### config.mk
export PLATFORM = asap7
export DESIGN_NAME = imem_loader
export DESIGN_NICKNAME = d
export VERILOG_FILES = /design/src/rtl/imem_loader.sv
export SDC_FILE = /design/constraint.sdc
export NUM_CORES = 1
export LEC_CHECK = 0
export BUFFER_PORTS_ARGS = -buffer_cell BUFx2_ASAP7_75t_R
export CORE_ASPECT_RATIO = 1.5
export CORE_UTILIZATION = 33
export CORNER = TC
export DETAILED_ROUTE_END_ITERATION = 6
export GPL_TIMING_DRIVEN = 0
export PLACE_DENSITY = 0.6
export SETUP_SLACK_MARGIN = 20.0
export SLEW_MARGIN = 10
export SYNTH_ARGS = -nofsm -noshare
export SYNTH_HDL_FRONTEND = slang
export SYNTH_SLANG_ARGS = --single-unit
### constraint.sdc
# times in ps, capacitances in fF
create_clock -name clk -period 237 [get_ports clk]
set_input_delay 23.7 -clock clk [delete_from_list [all_inputs] [get_ports clk]]
set_output_delay 23.7 -clock clk [all_outputs]
set_load 0.5 [all_outputs]
### src/rtl/imem_loader.sv
// Byte-stream to 32-bit instruction-memory loader: packs big-endian bytes into words,
// writes one word per cycle and flags partial/overflow sessions. Macro: IMEM_LOADER_CHECKSUM_EN.
module imem_loader #(
  parameter int ADDR_W = 8
) (
  input  logic              clk,
  input  logic              rst_n,
  input  logic              start,
  input  logic              byte_valid,
  input  logic [7:0]        byte_data,
  input  logic              byte_last,
  output logic              byte_ready,
  output logic              mem_we,
  output logic [ADDR_W-1:0] mem_addr,
  output logic [31:0]       mem_wdata,
  output logic              busy,
  output logic              done,
  output logic [ADDR_W:0]   word_count,
  output logic              err_partial,
  output logic              err_overflow,
  output logic [31:0]       checksum
);

  typedef enum logic [1:0] {S_IDLE, S_LOAD, S_WRITE, S_DONE} state_t;

  state_t              r_state;
  state_t              w_next;
  logic [1:0]          r_idx;
  logic [23:0]         r_asm;
  logic [ADDR_W-1:0]   r_addr;
  logic [ADDR_W-1:0]   r_mem_addr;
  logic [31:0]         r_mem_wdata;
  logic                r_last_seen;
  logic [ADDR_W:0]     r_word_count;
  logic                r_err_partial;
  logic                r_err_overflow;

  logic                w_accept;
  logic                w_word_end;
  logic                w_start_sess;
  logic                w_at_top;
  logic [31:0]         w_insert;

  assign w_accept   = (r_state == S_LOAD) && byte_valid;
  assign w_word_end = (r_idx == 2'd3) || byte_last;
  assign w_at_top   = (r_addr == {ADDR_W{1'b1}});

  // Inserting a byte also clears the lower lanes, so a short final word is zero-padded.
  always_comb begin
    w_insert = 32'h0;
    case (r_idx)
      2'd0:    w_insert = {byte_data, 24'h0};
      2'd1:    w_insert = {r_asm[23:16], byte_data, 16'h0};
      2'd2:    w_insert = {r_asm[23:8], byte_data, 8'h0};
      default: w_insert = {r_asm, byte_data};
    endcase
  end

  always_ff @(posedge clk) begin
    if (!rst_n) r_state <= S_IDLE;
    else        r_state <= w_next;
  end

  always_comb begin
    w_next       = r_state;
    byte_ready   = 1'b0;
    mem_we       = 1'b0;
    busy         = 1'b0;
    done         = 1'b0;
    w_start_sess = 1'b0;
    case (r_state)
      S_IDLE: begin
        if (start) begin
          w_next       = S_LOAD;
          w_start_sess = 1'b1;
        end
      end
      S_LOAD: begin
        byte_ready = 1'b1;
        busy       = 1'b1;
        if (w_accept && w_word_end) w_next = S_WRITE;
      end
      S_WRITE: begin
        mem_we = 1'b1;
        busy   = 1'b1;
        if (r_last_seen || w_at_top) w_next = S_DONE;
        else                         w_next = S_LOAD;
      end
      S_DONE: begin
        done = 1'b1;
        if (start) begin
          w_next       = S_LOAD;
          w_start_sess = 1'b1;
        end
      end
      default: w_next = S_IDLE;
    endcase
  end

  always_ff @(posedge clk) begin
    if (!rst_n) begin
      r_idx          <= 2'd0;
      r_asm          <= 24'h0;
      r_addr         <= '0;
      r_mem_addr     <= '0;
      r_mem_wdata    <= 32'h0;
      r_last_seen    <= 1'b0;
      r_word_count   <= '0;
      r_err_partial  <= 1'b0;
      r_err_overflow <= 1'b0;
    end else begin
      if (w_start_sess) begin
        r_idx          <= 2'd0;
        r_asm          <= 24'h0;
        r_addr         <= '0;
        r_last_seen    <= 1'b0;
        r_word_count   <= '0;
        r_err_partial  <= 1'b0;
        r_err_overflow <= 1'b0;
      end
      if (w_accept) begin
        r_asm <= w_insert[31:8];
        r_idx <= r_idx + 2'd1;
        if (w_word_end) begin
          r_mem_wdata <= w_insert;
          r_mem_addr  <= r_addr;
          r_last_seen <= byte_last;
          r_idx       <= 2'd0;
          if (byte_last && (r_idx != 2'd3)) r_err_partial <= 1'b1;
        end
      end
      // The address saturates at the top word; the session ends there instead of wrapping.
      if (r_state == S_WRITE) begin
        r_word_count <= r_word_count + {{ADDR_W{1'b0}}, 1'b1};
        if (!w_at_top) r_addr <= r_addr + {{(ADDR_W-1){1'b0}}, 1'b1};
        if (!r_last_seen && w_at_top) r_err_overflow <= 1'b1;
      end
    end
  end

  assign mem_addr     = r_mem_addr;
  assign mem_wdata    = r_mem_wdata;
  assign word_count   = r_word_count;
  assign err_partial  = r_err_partial;
  assign err_overflow = r_err_overflow;

`ifdef IMEM_LOADER_CHECKSUM_EN
  logic [31:0] r_checksum;

  always_ff @(posedge clk) begin
    if (!rst_n)                    r_checksum <= 32'h0;
    else if (w_start_sess)         r_checksum <= 32'h0;
    else if (r_state == S_WRITE)   r_checksum <= r_checksum ^ r_mem_wdata;
  end

  assign checksum = r_checksum;
`else
  assign checksum = 32'h0;
`endif

endmodule

==> results.sh, run 1 <==
export IMPL_fin_ws_ps=-17.1
export IMPL_setup_violations=86
export IMPL_async_flop_share_pct=0
export IMPL_cp_cell_sequence="INVx2, BUFx3, OR3x1, BUFx3, BUFx12f, OR3x1, OA211x2"
export IMPL_drc_errors=0
export IMPL_p_leak_nw=91.7
export IMPL_ys_seq_area_share_pct=38.4
export IMPL_hold_viol=0
export IMPL_diodes=0
export IMPL_fin_crit_sh_pct=107
export IMPL_clock_skew_ps=7.07
export IMPL_cts_buffers=9
export IMPL_gr_total_overflow=0
export IMPL_grt_busiest_layer="M3"
export IMPL_post_dp_hpwl_um=1260
export IMPL_period_needed_ps=254
export IMPL_vias_per_cell=6.40
export IMPL_critical_path_class="reg -> reg"
export IMPL_synth_cells=569
export IMPL_wl_per_cell_um=2.04
export IMPL_r2r_start="r_state[1]"
export IMPL_arrival_ps=317
export IMPL_fin_nets=735
export IMPL_antenna_left=0
export IMPL_yosysTopAreaCell="DFFHQNx1"
export IMPL_rrSetupSlack_ps=-17
export IMPL_ys_flop_type="DFFHQNx1"
export IMPL_min_path_cells=4
export IMPL_cp_start_kind="flip-flop"
export IMPL_whs_endpoint="r_idx[1]"
export IMPL_fill_cells=1050
export IMPL_ys_warn_count=1
export IMPL_grt_usage_pct=8.12
export IMPL_power_frac_comb_pct=18.8
export IMPL_clk_latency_ps=69
export IMPL_grtUsagem4_pct=2.17
export IMPL_die_area_um2=265
export IMPL_drt_wl_total_um=1740
export IMPL_drive_gt1_share_pct=50.1
export IMPL_min_from="byte_last"
export IMPL_cts_max_path_buffers=2
export IMPL_switching_share_pct=28.1
export IMPL_ir_drop_mv=4.30
export IMPL_cts_root_buf="BUFx4"
export IMPL_stdcell_count=855
export IMPL_required_ps=300
export IMPL_place_inst=795
export IMPL_drtIter0Drc=120
export IMPL_drv_cap=0
export IMPL_clock_sinks=88
export IMPL_drt_first_pass_iters=4
export IMPL_die_h_um=19.4
export IMPL_layout_common_cells="BUFx2, INVx1, DFFHQNx1"
export IMPL_use_m3_pct=18.5
export IMPL_h_tree_depth=3
export IMPL_seqPwrFrac_pct=49.1
export IMPL_synth_top_area_share_pct=38.4
export IMPL_start_util_pct=33.5
export IMPL_relSlewSlack_pct=68.1
export IMPL_io_pins=100
export IMPL_r2r_end="mem_wdata[13]"
export IMPL_dieWidth_um=13.6
export IMPL_m2_usage_pct=15.4
export IMPL_switching_power_w=0.000261
export IMPL_slew_violations=0
export IMPL_grt_pass1_vias=5322
export IMPL_post_place_ws_ps=-14.1
export IMPL_syn_avg_cell_area_um2=0.118
export IMPL_grt_pass1_wl_um=2700
export IMPL_portBuffers=67
export IMPL_path_max_fanout=10
export IMPL_hold_class="in -> reg"
export IMPL_cpPeakStageDelay_ps=64
export IMPL_reg2reg_depth=7
export IMPL_cts_tree="built"
export IMPL_endpoint_kind="flip-flop"
export IMPL_grt_setup_unrepaired="true"
export IMPL_worst_slew_pin_slew_ps=102
export IMPL_status="finished, violations left"
export IMPL_std_cell_rows=64
export IMPL_area_growth_pct=29.1
export IMPL_yosysUniqueCellTypes=30
export IMPL_internal_power_w=0.000668
export IMPL_cts_reportedPaths_clkPinSlew_ps=33
export IMPL_synth_area_um2=66.9
export IMPL_clock_fmax_ghz=3.94
export IMPL_vias=5468
export IMPL_ys_ff_latch=88
export IMPL_core_area_um2=200
export IMPL_power_share_clock_pct=32.1
export IMPL_place_gp_congestion=0.555
export IMPL_final_common_cell="BUFx2"
export IMPL_synthTopCellsByArea="DFFHQNx1, OA21x2, BUFx2"
export IMPL_grt_max_degree=17
export IMPL_powerDensity_nw_per_um2=10800
export IMPL_violations="negative setup slack"
export IMPL_crit_slowest_cell="DFFHQNx1"
## per-layer routing
metal	part of all wire, %	wire [µm]	vias up
M7	0	0	-
M6	0	0	0
M5	3.6	63	0
M4	7.3	128	66
M3	55	960	318
M2	34	591	2924
M1	-	-	2160
## critical path, delay by kind of cell, from the launching register on
kind                   cells  cell delay [ps]
AO/OA/AOI/OAI              1               35
AND/OR/NAND/NOR            2               60
flip-flops                 1               64
buffers and inverters      4               85
## timing repair
action / in CTS / in global routing
pin swaps: 26 / 12
cloned: 9 / 0
hold buffers: 9 / 1
gates resized for setup: 45 / 14
hold endpoints to repair: 10 / 1
setup endpoints to repair: 92 / 94
setup buffers: 21 / 4
## per-stage QoR
| step | utilization (%) | cell area [µm²] | setup TNS (ps) | hold WS [ps] | total power [W] |
|---|---|---|---|---|---|
| after floorplan | - | 69.7 | 0 | 42.4 | 0.000582 |
| after global placement | 39.2 | 78.3 | -500 | 66.9 | 0.000616 |
| after detailed placement | 39.2 | 78.3 | -635 | 67.2 | 0.000617 |
| after CTS | 42.8 | 85.5 | -804 | -1.07 | 0.000925 |
| after global routing | 43.3 | 86.4 | -1618 | 7.99 | 0.000953 |
| final | 43.3 | 86.4 | -1033 | 10.4 | 0.000929 |
## flip-flops by register name, summed over array words and instances, names as in the netlist
| register | cells |
|---|---|
| mem_wdata | 32 |
| mem_addr | 8 |
| err_overflow | 1 |
| r_asm | 24 |
| word_count | 9 |
| r_state | 2 |
| r_addr | 8 |
| err_partial | 1 |
| r_idx | 2 |
| r_last_seen | 1 |
## worst max path at each step
stage,startpoint,endpoint
2_1_floorplan,word_count[0],word_count[7]
3_3_place_gp,r_state[1],r_state[1]
3_5_place_dp,r_state[1],mem_wdata[19]
4_1_cts,r_state[1],mem_wdata[15]
5_1_grt,r_state[1],mem_wdata[15]
6_report,r_state[1],mem_wdata[13]
## layout make-up
| type | instances | area, µm² | area share (%) |
|---|---|---|---|
| Timing Repair Buffer | 110 | 9.55 | 11.1 |
| Multi-Input combinational cell | 312 | 32.4 | 37.5 |
| Clock inverter | 6 | 0.977 | 1.13 |
| Inverter | 98 | 4.39 | 5.08 |
| Clock buffer | 10 | 1.36 | 1.57 |
| Sequential cell | 88 | 25.7 | 29.7 |
| Tap cell | 128 | 3.73 | 4.32 |
| Tie cell | 32 | 1.40 | 1.62 |
| Buffer | 71 | 6.97 | 8.07 |
## power groups by stage
stage                     Clock [W]  Sequential (W)  Combinational [W]
final                      0.000298        0.000457           0.000174
after CTS                  0.000300        0.000457           0.000169
after global placement            0        0.000476           0.000140
after detailed placement          0        0.000476           0.000141
after floorplan                   0        0.000476           0.000106
after global routing       0.000313        0.000457           0.000183
## synth_stat cells (2+ instances only)
cell type   n
NOR2x1     22
OR2x4       2
AO32x1     19
AND3x1     45
INVx1      97
BUFx2      62
AND2x2     40
BUFx3       9
NAND2x1     4
AO22x1      3
AO21x1     18
OR5x1       3
AND5x1      2
AND4x1      2
OA21x2     54
DFFHQNx1   88
AO31x2      8
OAI21x1     3
OA211x2    38
OR2x2       2
OR3x1      39
## logic make-up (layout without fill, tap and decap cells)
kind of cell / after synthesis / in the layout / synth area share, %
buffers and inverters: 169 / 295 / 14.4
AND/OR/NAND/NOR: 165 / 166 / 22.1
AO/OA/AOI/OAI: 144 / 144 / 24.6
flip-flops: 88 / 88 / 38.4
adder cells (fa/ha/maj): 1 / 1 / 0.196
other: 1 / 32 / 0.0654
XOR/XNOR: 1 / 1 / 0.240
Note: power is estimated with default switching activity, not from simulation.
==> run 2: changes to the inputs <==
--- a/config.mk
+++ b/config.mk
@@ -11,7 +11,7 @@
 export CORNER = TC
 export DETAILED_ROUTE_END_ITERATION = 6
 export GPL_TIMING_DRIVEN = 0
-export PLACE_DENSITY = 0.6
+export PLACE_DENSITY = 0.58
 export SETUP_SLACK_MARGIN = 20.0
 export SLEW_MARGIN = 10
 export SYNTH_ARGS = -nofsm -noshare
==> constraint.sdc (replaced) <==
# times in ps, capacitances in fF
create_clock -name clk -period 270 [get_ports clk]
set_input_delay 27 -clock clk [delete_from_list [all_inputs] [get_ports clk]]
set_output_delay 27 -clock clk [all_outputs]
set_load 0.5 [all_outputs]
==> run 2 against run 1 <==
  * The flow now finishes without violations
  * Sequential share of layout area increased by 1.4 points
  * Clock skew decreased by 1.3 ps
  * Sequential power decreased by 12%
  * Final area decreased by 4.5%
  * Global-route usage decreased by 0.47 points
  * Clock power decreased by 4%
  * Utilization decreased by 1.9 points
  * Critical path depth decreased by 3
  * Critical endpoint is now busy
  * Largest cell class unchanged
  * Highest routed layer unchanged
==> results.sh, run 2 (synthesized netlist as in run 1, its figures left out) <==
export IMPL_status="finished, final reports clean"
export IMPL_clock_skew_ps=5.82
export IMPL_fin_crit_sh_pct=92.8
export IMPL_drt_first_pass_iters=4
export IMPL_seqPwrFrac_pct=48.9
export IMPL_critical_path_class="reg -> out"
export IMPL_clk_latency_ps=68
export IMPL_drc_errors=0
export IMPL_cpPeakStageDelay_ps=63
export IMPL_cts_root_buf="BUFx4"
export IMPL_grt_usage_pct=7.65
export IMPL_use_m3_pct=16.5
export IMPL_grt_busiest_layer="M3"
export IMPL_endpoint_kind="primary output"
export IMPL_cts_reportedPaths_clkPinSlew_ps=30
export IMPL_antenna_left=0
export IMPL_fin_setup_tns_ps=0
export IMPL_power_frac_comb_pct=16.1
export IMPL_switching_share_pct=26.4
export IMPL_cts_max_path_buffers=2
export IMPL_cp_start_kind="flip-flop"
export IMPL_switching_power_w=0.000216
export IMPL_std_cell_rows=64
export IMPL_die_area_um2=265
export IMPL_power_share_clock_pct=35.0
export IMPL_grt_pass1_wl_um=2550
export IMPL_critPathTopFamily="flip-flops"
export IMPL_clock_fmax_ghz=3.99
export IMPL_grtUsagem4_pct=2.38
export IMPL_diodes=0
export IMPL_drive_gt1_share_pct=47.4
export IMPL_cts_tree="built"
export IMPL_core_area_um2=200
export IMPL_path_max_fanout=3
export IMPL_hold_viol=0
export IMPL_internal_power_w=0.000603
export IMPL_crit_buf_inv=3
export IMPL_grt_setup_unrepaired="true"
export IMPL_wl_m4_um=125
export IMPL_crit_top_cell="BUFx3"
export IMPL_p_leak_nw=85.2
export IMPL_cp_cell_sequence="BUFx3, XNOR2x2, INVx2, BUFx3"
export IMPL_min_from="byte_data[6]"
export IMPL_setup_violations=0
export IMPL_period_needed_ps=251
export IMPL_dieWidth_um=13.6
export IMPL_slew_violations=0
export IMPL_clock_sinks=88
export IMPL_m2_usage_pct=15.2
export IMPL_powerDensity_nw_per_um2=9930
export IMPL_drt_wl_total_um=1660
export IMPL_post_dp_hpwl_um=1260
export IMPL_start_util_pct=33.5
export IMPL_fin_nets=710
export IMPL_required_ps=243
export IMPL_worst_slew_pin_slew_ps=103
export IMPL_place_gp_congestion=0.551
export IMPL_hold_class="in -> reg"
export IMPL_largest_register_ffs=32
export IMPL_h_tree_depth=3
export IMPL_vias=5318
export IMPL_die_h_um=19.4
export IMPL_arrival_ps=224
export IMPL_reg2reg_depth=6
export IMPL_area_growth_pct=23.3
export IMPL_gr_total_overflow=0
export IMPL_vias_per_cell=6.41
export IMPL_whs_endpoint="r_asm[22]"
export IMPL_wl_m3_um=884
export IMPL_layout_common_cells="BUFx2, INVx1, DFFHQNx1"
export IMPL_r2r_start="r_state[1]"
export IMPL_grt_pass1_vias=5002
export IMPL_grt_max_degree=16
export IMPL_relSlewSlack_pct=68.0
export IMPL_cts_buffers=9
export IMPL_wl_per_cell_um=2.00
export IMPL_r2r_end="r_asm[0]"
export IMPL_portBuffers=67
export IMPL_rrSetupSlack_ps=24
export IMPL_final_common_cell="BUFx2"
export IMPL_drtIter0Drc=107
export IMPL_ir_drop_mv=2.23
export IMPL_min_path_cells=3
export IMPL_wl_m2_um=583
export IMPL_holdWs_ps=2.21
export IMPL_drv_cap=0
export IMPL_power_total_w=0.000820
export IMPL_crit_slowest_cell="DFFHQNx1"
export IMPL_io_pins=100
-- run 2: cell types whose count changed in the layout (fill, tap and decap cells not counted), sizes merged --
cell / before / now
BUF: 191 / 170
CKINVDC: 2 / 0
INV: 102 / 101
NOR2: 23 / 22
-- run 2: through the flow --
stage / area (µm²) / worst slack (ps) / utilization, % / cells
5_1_grt: 82.5 / 8.99 / 41.3 / 830
3_5_place_dp: 76.9 / -1.50 / 38.5 / 795
2_1_floorplan: 68.3 / 25.0 / - / 600
3_3_place_gp: 76.9 / -0.969 / 38.5 / 795
6_report: 82.5 / 19.4 / 41.3 / 830
4_1_cts: 81.0 / 16.8 / 40.6 / 823
-- run 2: per-layer routing --
layer / part of all wire (%) / vias up
M5: 4.2 / 0
M3: 53 / 290
M7: 0 / -
M6: 0 / 0
M2: 35 / 2856
M1: - / 2109
M4: 7.5 / 63
-- run 2: cell type report --
class	instances	area (µm²)
clock buffer	13	1.88
tie	32	1.40
clock inverter	3	0.321
timing repair buffer	86	6.52
sequential	88	25.7
fill	1042	117
tap	128	3.73
buffer	71	6.69
inverter	98	4.36
multi-input combinational	311	32.0
-- run 2: how the worst max path moves through the flow --
stage	from	end	slack (ps)	cells past startpoint
after floorplan	word_count[4]	word_count[7]	25	4
final	r_state[1]	busy	19	4
after global placement	r_state[1]	mem_addr[6]	-1	6
after detailed placement	r_state[1]	mem_addr[4]	-2	6
after CTS	r_state[0]	r_asm[0]	17	6
after global routing	r_state[0]	busy	9	4
-- run 2: what timing repair did --
item / CTS / global route
hold buffers: 1 / 1
pin swaps: 3 / 4
resized for setup: 32 / 30
endpoints found under the hold margin: 1 / 1
setup endpoints to repair: 81 / 72
cloned: 0 / 1
setup buffers: 11 / 5
-- run 2: tightest hold or removal path, stage by stage --
cell and delay [ps]:
BUFx2 22, AND3x1 18, AO32x1 18
-- run 2: power by group through the flow --
stage | sequential (W) | clock (W) | combinational [W]
after floorplan | 0.000418 | 0 | 0.0000843
after global placement | 0.000418 | 0 | 0.000114
after detailed placement | 0.000418 | 0 | 0.000115
after CTS | 0.000401 | 0.000289 | 0.000123
after global routing | 0.000401 | 0.000300 | 0.000138
final | 0.000401 | 0.000287 | 0.000132
==> run 3: changes to the inputs <==
--- a/config.mk
+++ b/config.mk
@@ -7,11 +7,11 @@
 export LEC_CHECK = 0
 export BUFFER_PORTS_ARGS = -buffer_cell BUFx2_ASAP7_75t_R
 export CORE_ASPECT_RATIO = 1.5
-export CORE_UTILIZATION = 33
+export CORE_UTILIZATION = 56
 export CORNER = TC
 export DETAILED_ROUTE_END_ITERATION = 6
 export GPL_TIMING_DRIVEN = 0
-export PLACE_DENSITY = 0.58
+export PLACE_DENSITY = 0.86
 export SETUP_SLACK_MARGIN = 20.0
 export SLEW_MARGIN = 10
 export SYNTH_ARGS = -nofsm -noshare
==> run 3 against run 2 <==
  * Non-clock buffer count down 5
  * Final area down 2.8%
  * Sequential power about the same
  * Wire length down 8.4%
  * Cell count down 4.3%
  * Critical path type unchanged
  * Flip-flop and latch count unchanged
  * Largest power group unchanged
==> results.sh, run 3 (synthesized netlist as in run 1, its figures left out) <==
export IMPL_die_area_um2=168
export IMPL_endpoint_kind="primary output"
export IMPL_startpoint="r_state[1]"
export IMPL_worst_slew_pin_slew_ps=101
export IMPL_hold_class="in -> reg"
export IMPL_power_frac_comb_pct=16.2
export IMPL_r2r_end="mem_addr[3]"
export IMPL_ir_drop_mv=3.43
export IMPL_grtUsagem4_pct=3.23
export IMPL_cts_reportedPaths_clkPinSlew_ps=30
export IMPL_power_share_clock_pct=32.0
export IMPL_final_common_cell="BUFx2"
export IMPL_seqPwrFrac_pct=51.8
export IMPL_gr_total_overflow=0
export IMPL_drive_gt1_share_pct=46.8
export IMPL_required_ps=243
export IMPL_clock_fmax_ghz=4.01
export IMPL_grt_max_degree=15
export IMPL_switching_share_pct=26.3
export IMPL_cts_max_path_buffers=2
export IMPL_hold_buffers=0
export IMPL_core_area_um2=117
export IMPL_io_pins=100
export IMPL_cts_tree="built"
export IMPL_cts_root_buf="BUFx4"
export IMPL_vias_per_cell=6.81
export IMPL_drtIter0Drc=116
export IMPL_slew_violations=0
export IMPL_antenna_left=0
export IMPL_p_leak_nw=82.2
export IMPL_place_gp_congestion=0.578
export IMPL_drv_cap=0
export IMPL_cts_buffers=9
export IMPL_dieWidth_um=10.9
export IMPL_area_growth_pct=19.9
export IMPL_post_place_ws_ps=-0.760
export IMPL_h_tree_depth=3
export IMPL_fin_crit_sh_pct=92.4
export IMPL_grt_usage_pct=10.9
export IMPL_std_cell_rows=49
export IMPL_arrival_ps=223
export IMPL_internal_power_w=0.000570
export IMPL_reg2reg_depth=6
export IMPL_whs_endpoint="r_asm[21]"
export IMPL_cp_start_kind="flip-flop"
export IMPL_clock_sinks=88
export IMPL_use_m3_pct=25.4
export IMPL_drc_errors=0
export IMPL_power_total_w=0.000774
export IMPL_fin_nets=705
export IMPL_grt_pass1_wl_um=2350
export IMPL_drt_first_pass_iters=4
export IMPL_diodes=0
export IMPL_hold_viol=0
export IMPL_grt_pass1_vias=5027
export IMPL_switching_power_w=0.000203
export IMPL_die_h_um=15.4
export IMPL_status="finished, final reports clean"
export IMPL_largest_register_ffs=32
export IMPL_grt_busiest_layer="M3"
export IMPL_layout_common_cells="BUFx2, INVx1, DFFHQNx1"
export IMPL_period_needed_ps=250
export IMPL_m2_usage_pct=19.5
export IMPL_start_util_pct=57.1
export IMPL_r2r_start="r_state[0]"
export IMPL_fin_ws_ps=20.4
export IMPL_clock_skew_ps=6.46
export IMPL_vias=5409
export IMPL_fin_setup_tns_ps=0
export IMPL_final_util_pct=68.5
export IMPL_setup_violations=0
export IMPL_powerDensity_nw_per_um2=9640
export IMPL_wl_per_cell_um=1.92
export IMPL_min_from="byte_data[5]"
export IMPL_clk_latency_ps=68
export IMPL_drt_wl_total_um=1520
export IMPL_grt_setup_unrepaired="true"
export IMPL_path_max_fanout=2
export IMPL_post_dp_hpwl_um=1170
export IMPL_relSlewSlack_pct=68.5
export IMPL_portBuffers=67
export IMPL_critical_path_class="reg -> out"
export IMPL_min_path_cells=3
export IMPL_rrSetupSlack_ps=21
## run 3: cell types whose count changed in the layout (fill, tap and decap cells not counted)
cell and change:
BUFx6f -10, BUFx3 +7, BUFx10 -2, BUFx2 -2, BUFx4f +2, AND3x2 -1, AND3x4 +1, BUFx12f -1
INVx1 +1, INVx6 -1
## run 3: worst max-delay path by stage
stage / endpoint / slack (ps) / depth (start not counted)
floorplan: word_count[7] / 25 / 4
global placement: mem_addr[6] / 4 / 6
detailed placement: mem_wdata[16] / -0.8 / 6
CTS: r_idx[0] / 15 / 6
global route: busy / 16 / 4
finish: busy / 20 / 4
## run 3: timing repair
action / in CTS / in global routing
pin swaps: 1 / 5
resized for setup: 16 / 24
setup endpoints to repair: 70 / 79
setup buffers: 7 / 7
## run 3: stage by stage
step | cell area (µm²) | hold WS (ps) | cells
after floorplan | 68.3 | 45.7 | 600
after global placement | 76.0 | 66.7 | 765
final | 80.2 | 1.03 | 794
after detailed placement | 76.0 | 67.7 | 765
after global routing | 80.2 | 0.765 | 794
after CTS | 79.0 | 0.691 | 787
## run 3: routing by layer
layer	vias up	routed length (µm)	part of all wire (%)
M1	2098	-	-
M2	2822	483	32
M3	401	826	54
M4	88	140	9.2
M5	0	72	4.7
M6	0	0	0
M7	-	0	0
## run 3: power groups by stage
stage	clock (W)	sequential, W	combinational (W)
after floorplan	0	0.000418	0.0000843
after global placement	0	0.000418	0.000111
after detailed placement	0	0.000418	0.000113
after CTS	0.000247	0.000401	0.000117
after global routing	0.000258	0.000402	0.000130
final	0.000248	0.000401	0.000125
## run 3: layout make-up
class                           instances  area [µm²]
Fill cell                             640        36.9
Multi-Input combinational cell        311        32.1
Sequential cell                        88        25.7
Timing Repair Buffer                   81        6.20
Buffer                                 71        5.92
Inverter                               98        4.33
Tap cell                               98        2.86
Clock buffer                           12        1.55
Tie cell                               32        1.40
Clock inverter                          3       0.277
## run 3: critical path, stage by stage (launching register included)
cell	delay [ps]
DFFHQNx1	63
BUFx3	25
XNOR2x2	41
INVx2	10
BUFx3	16
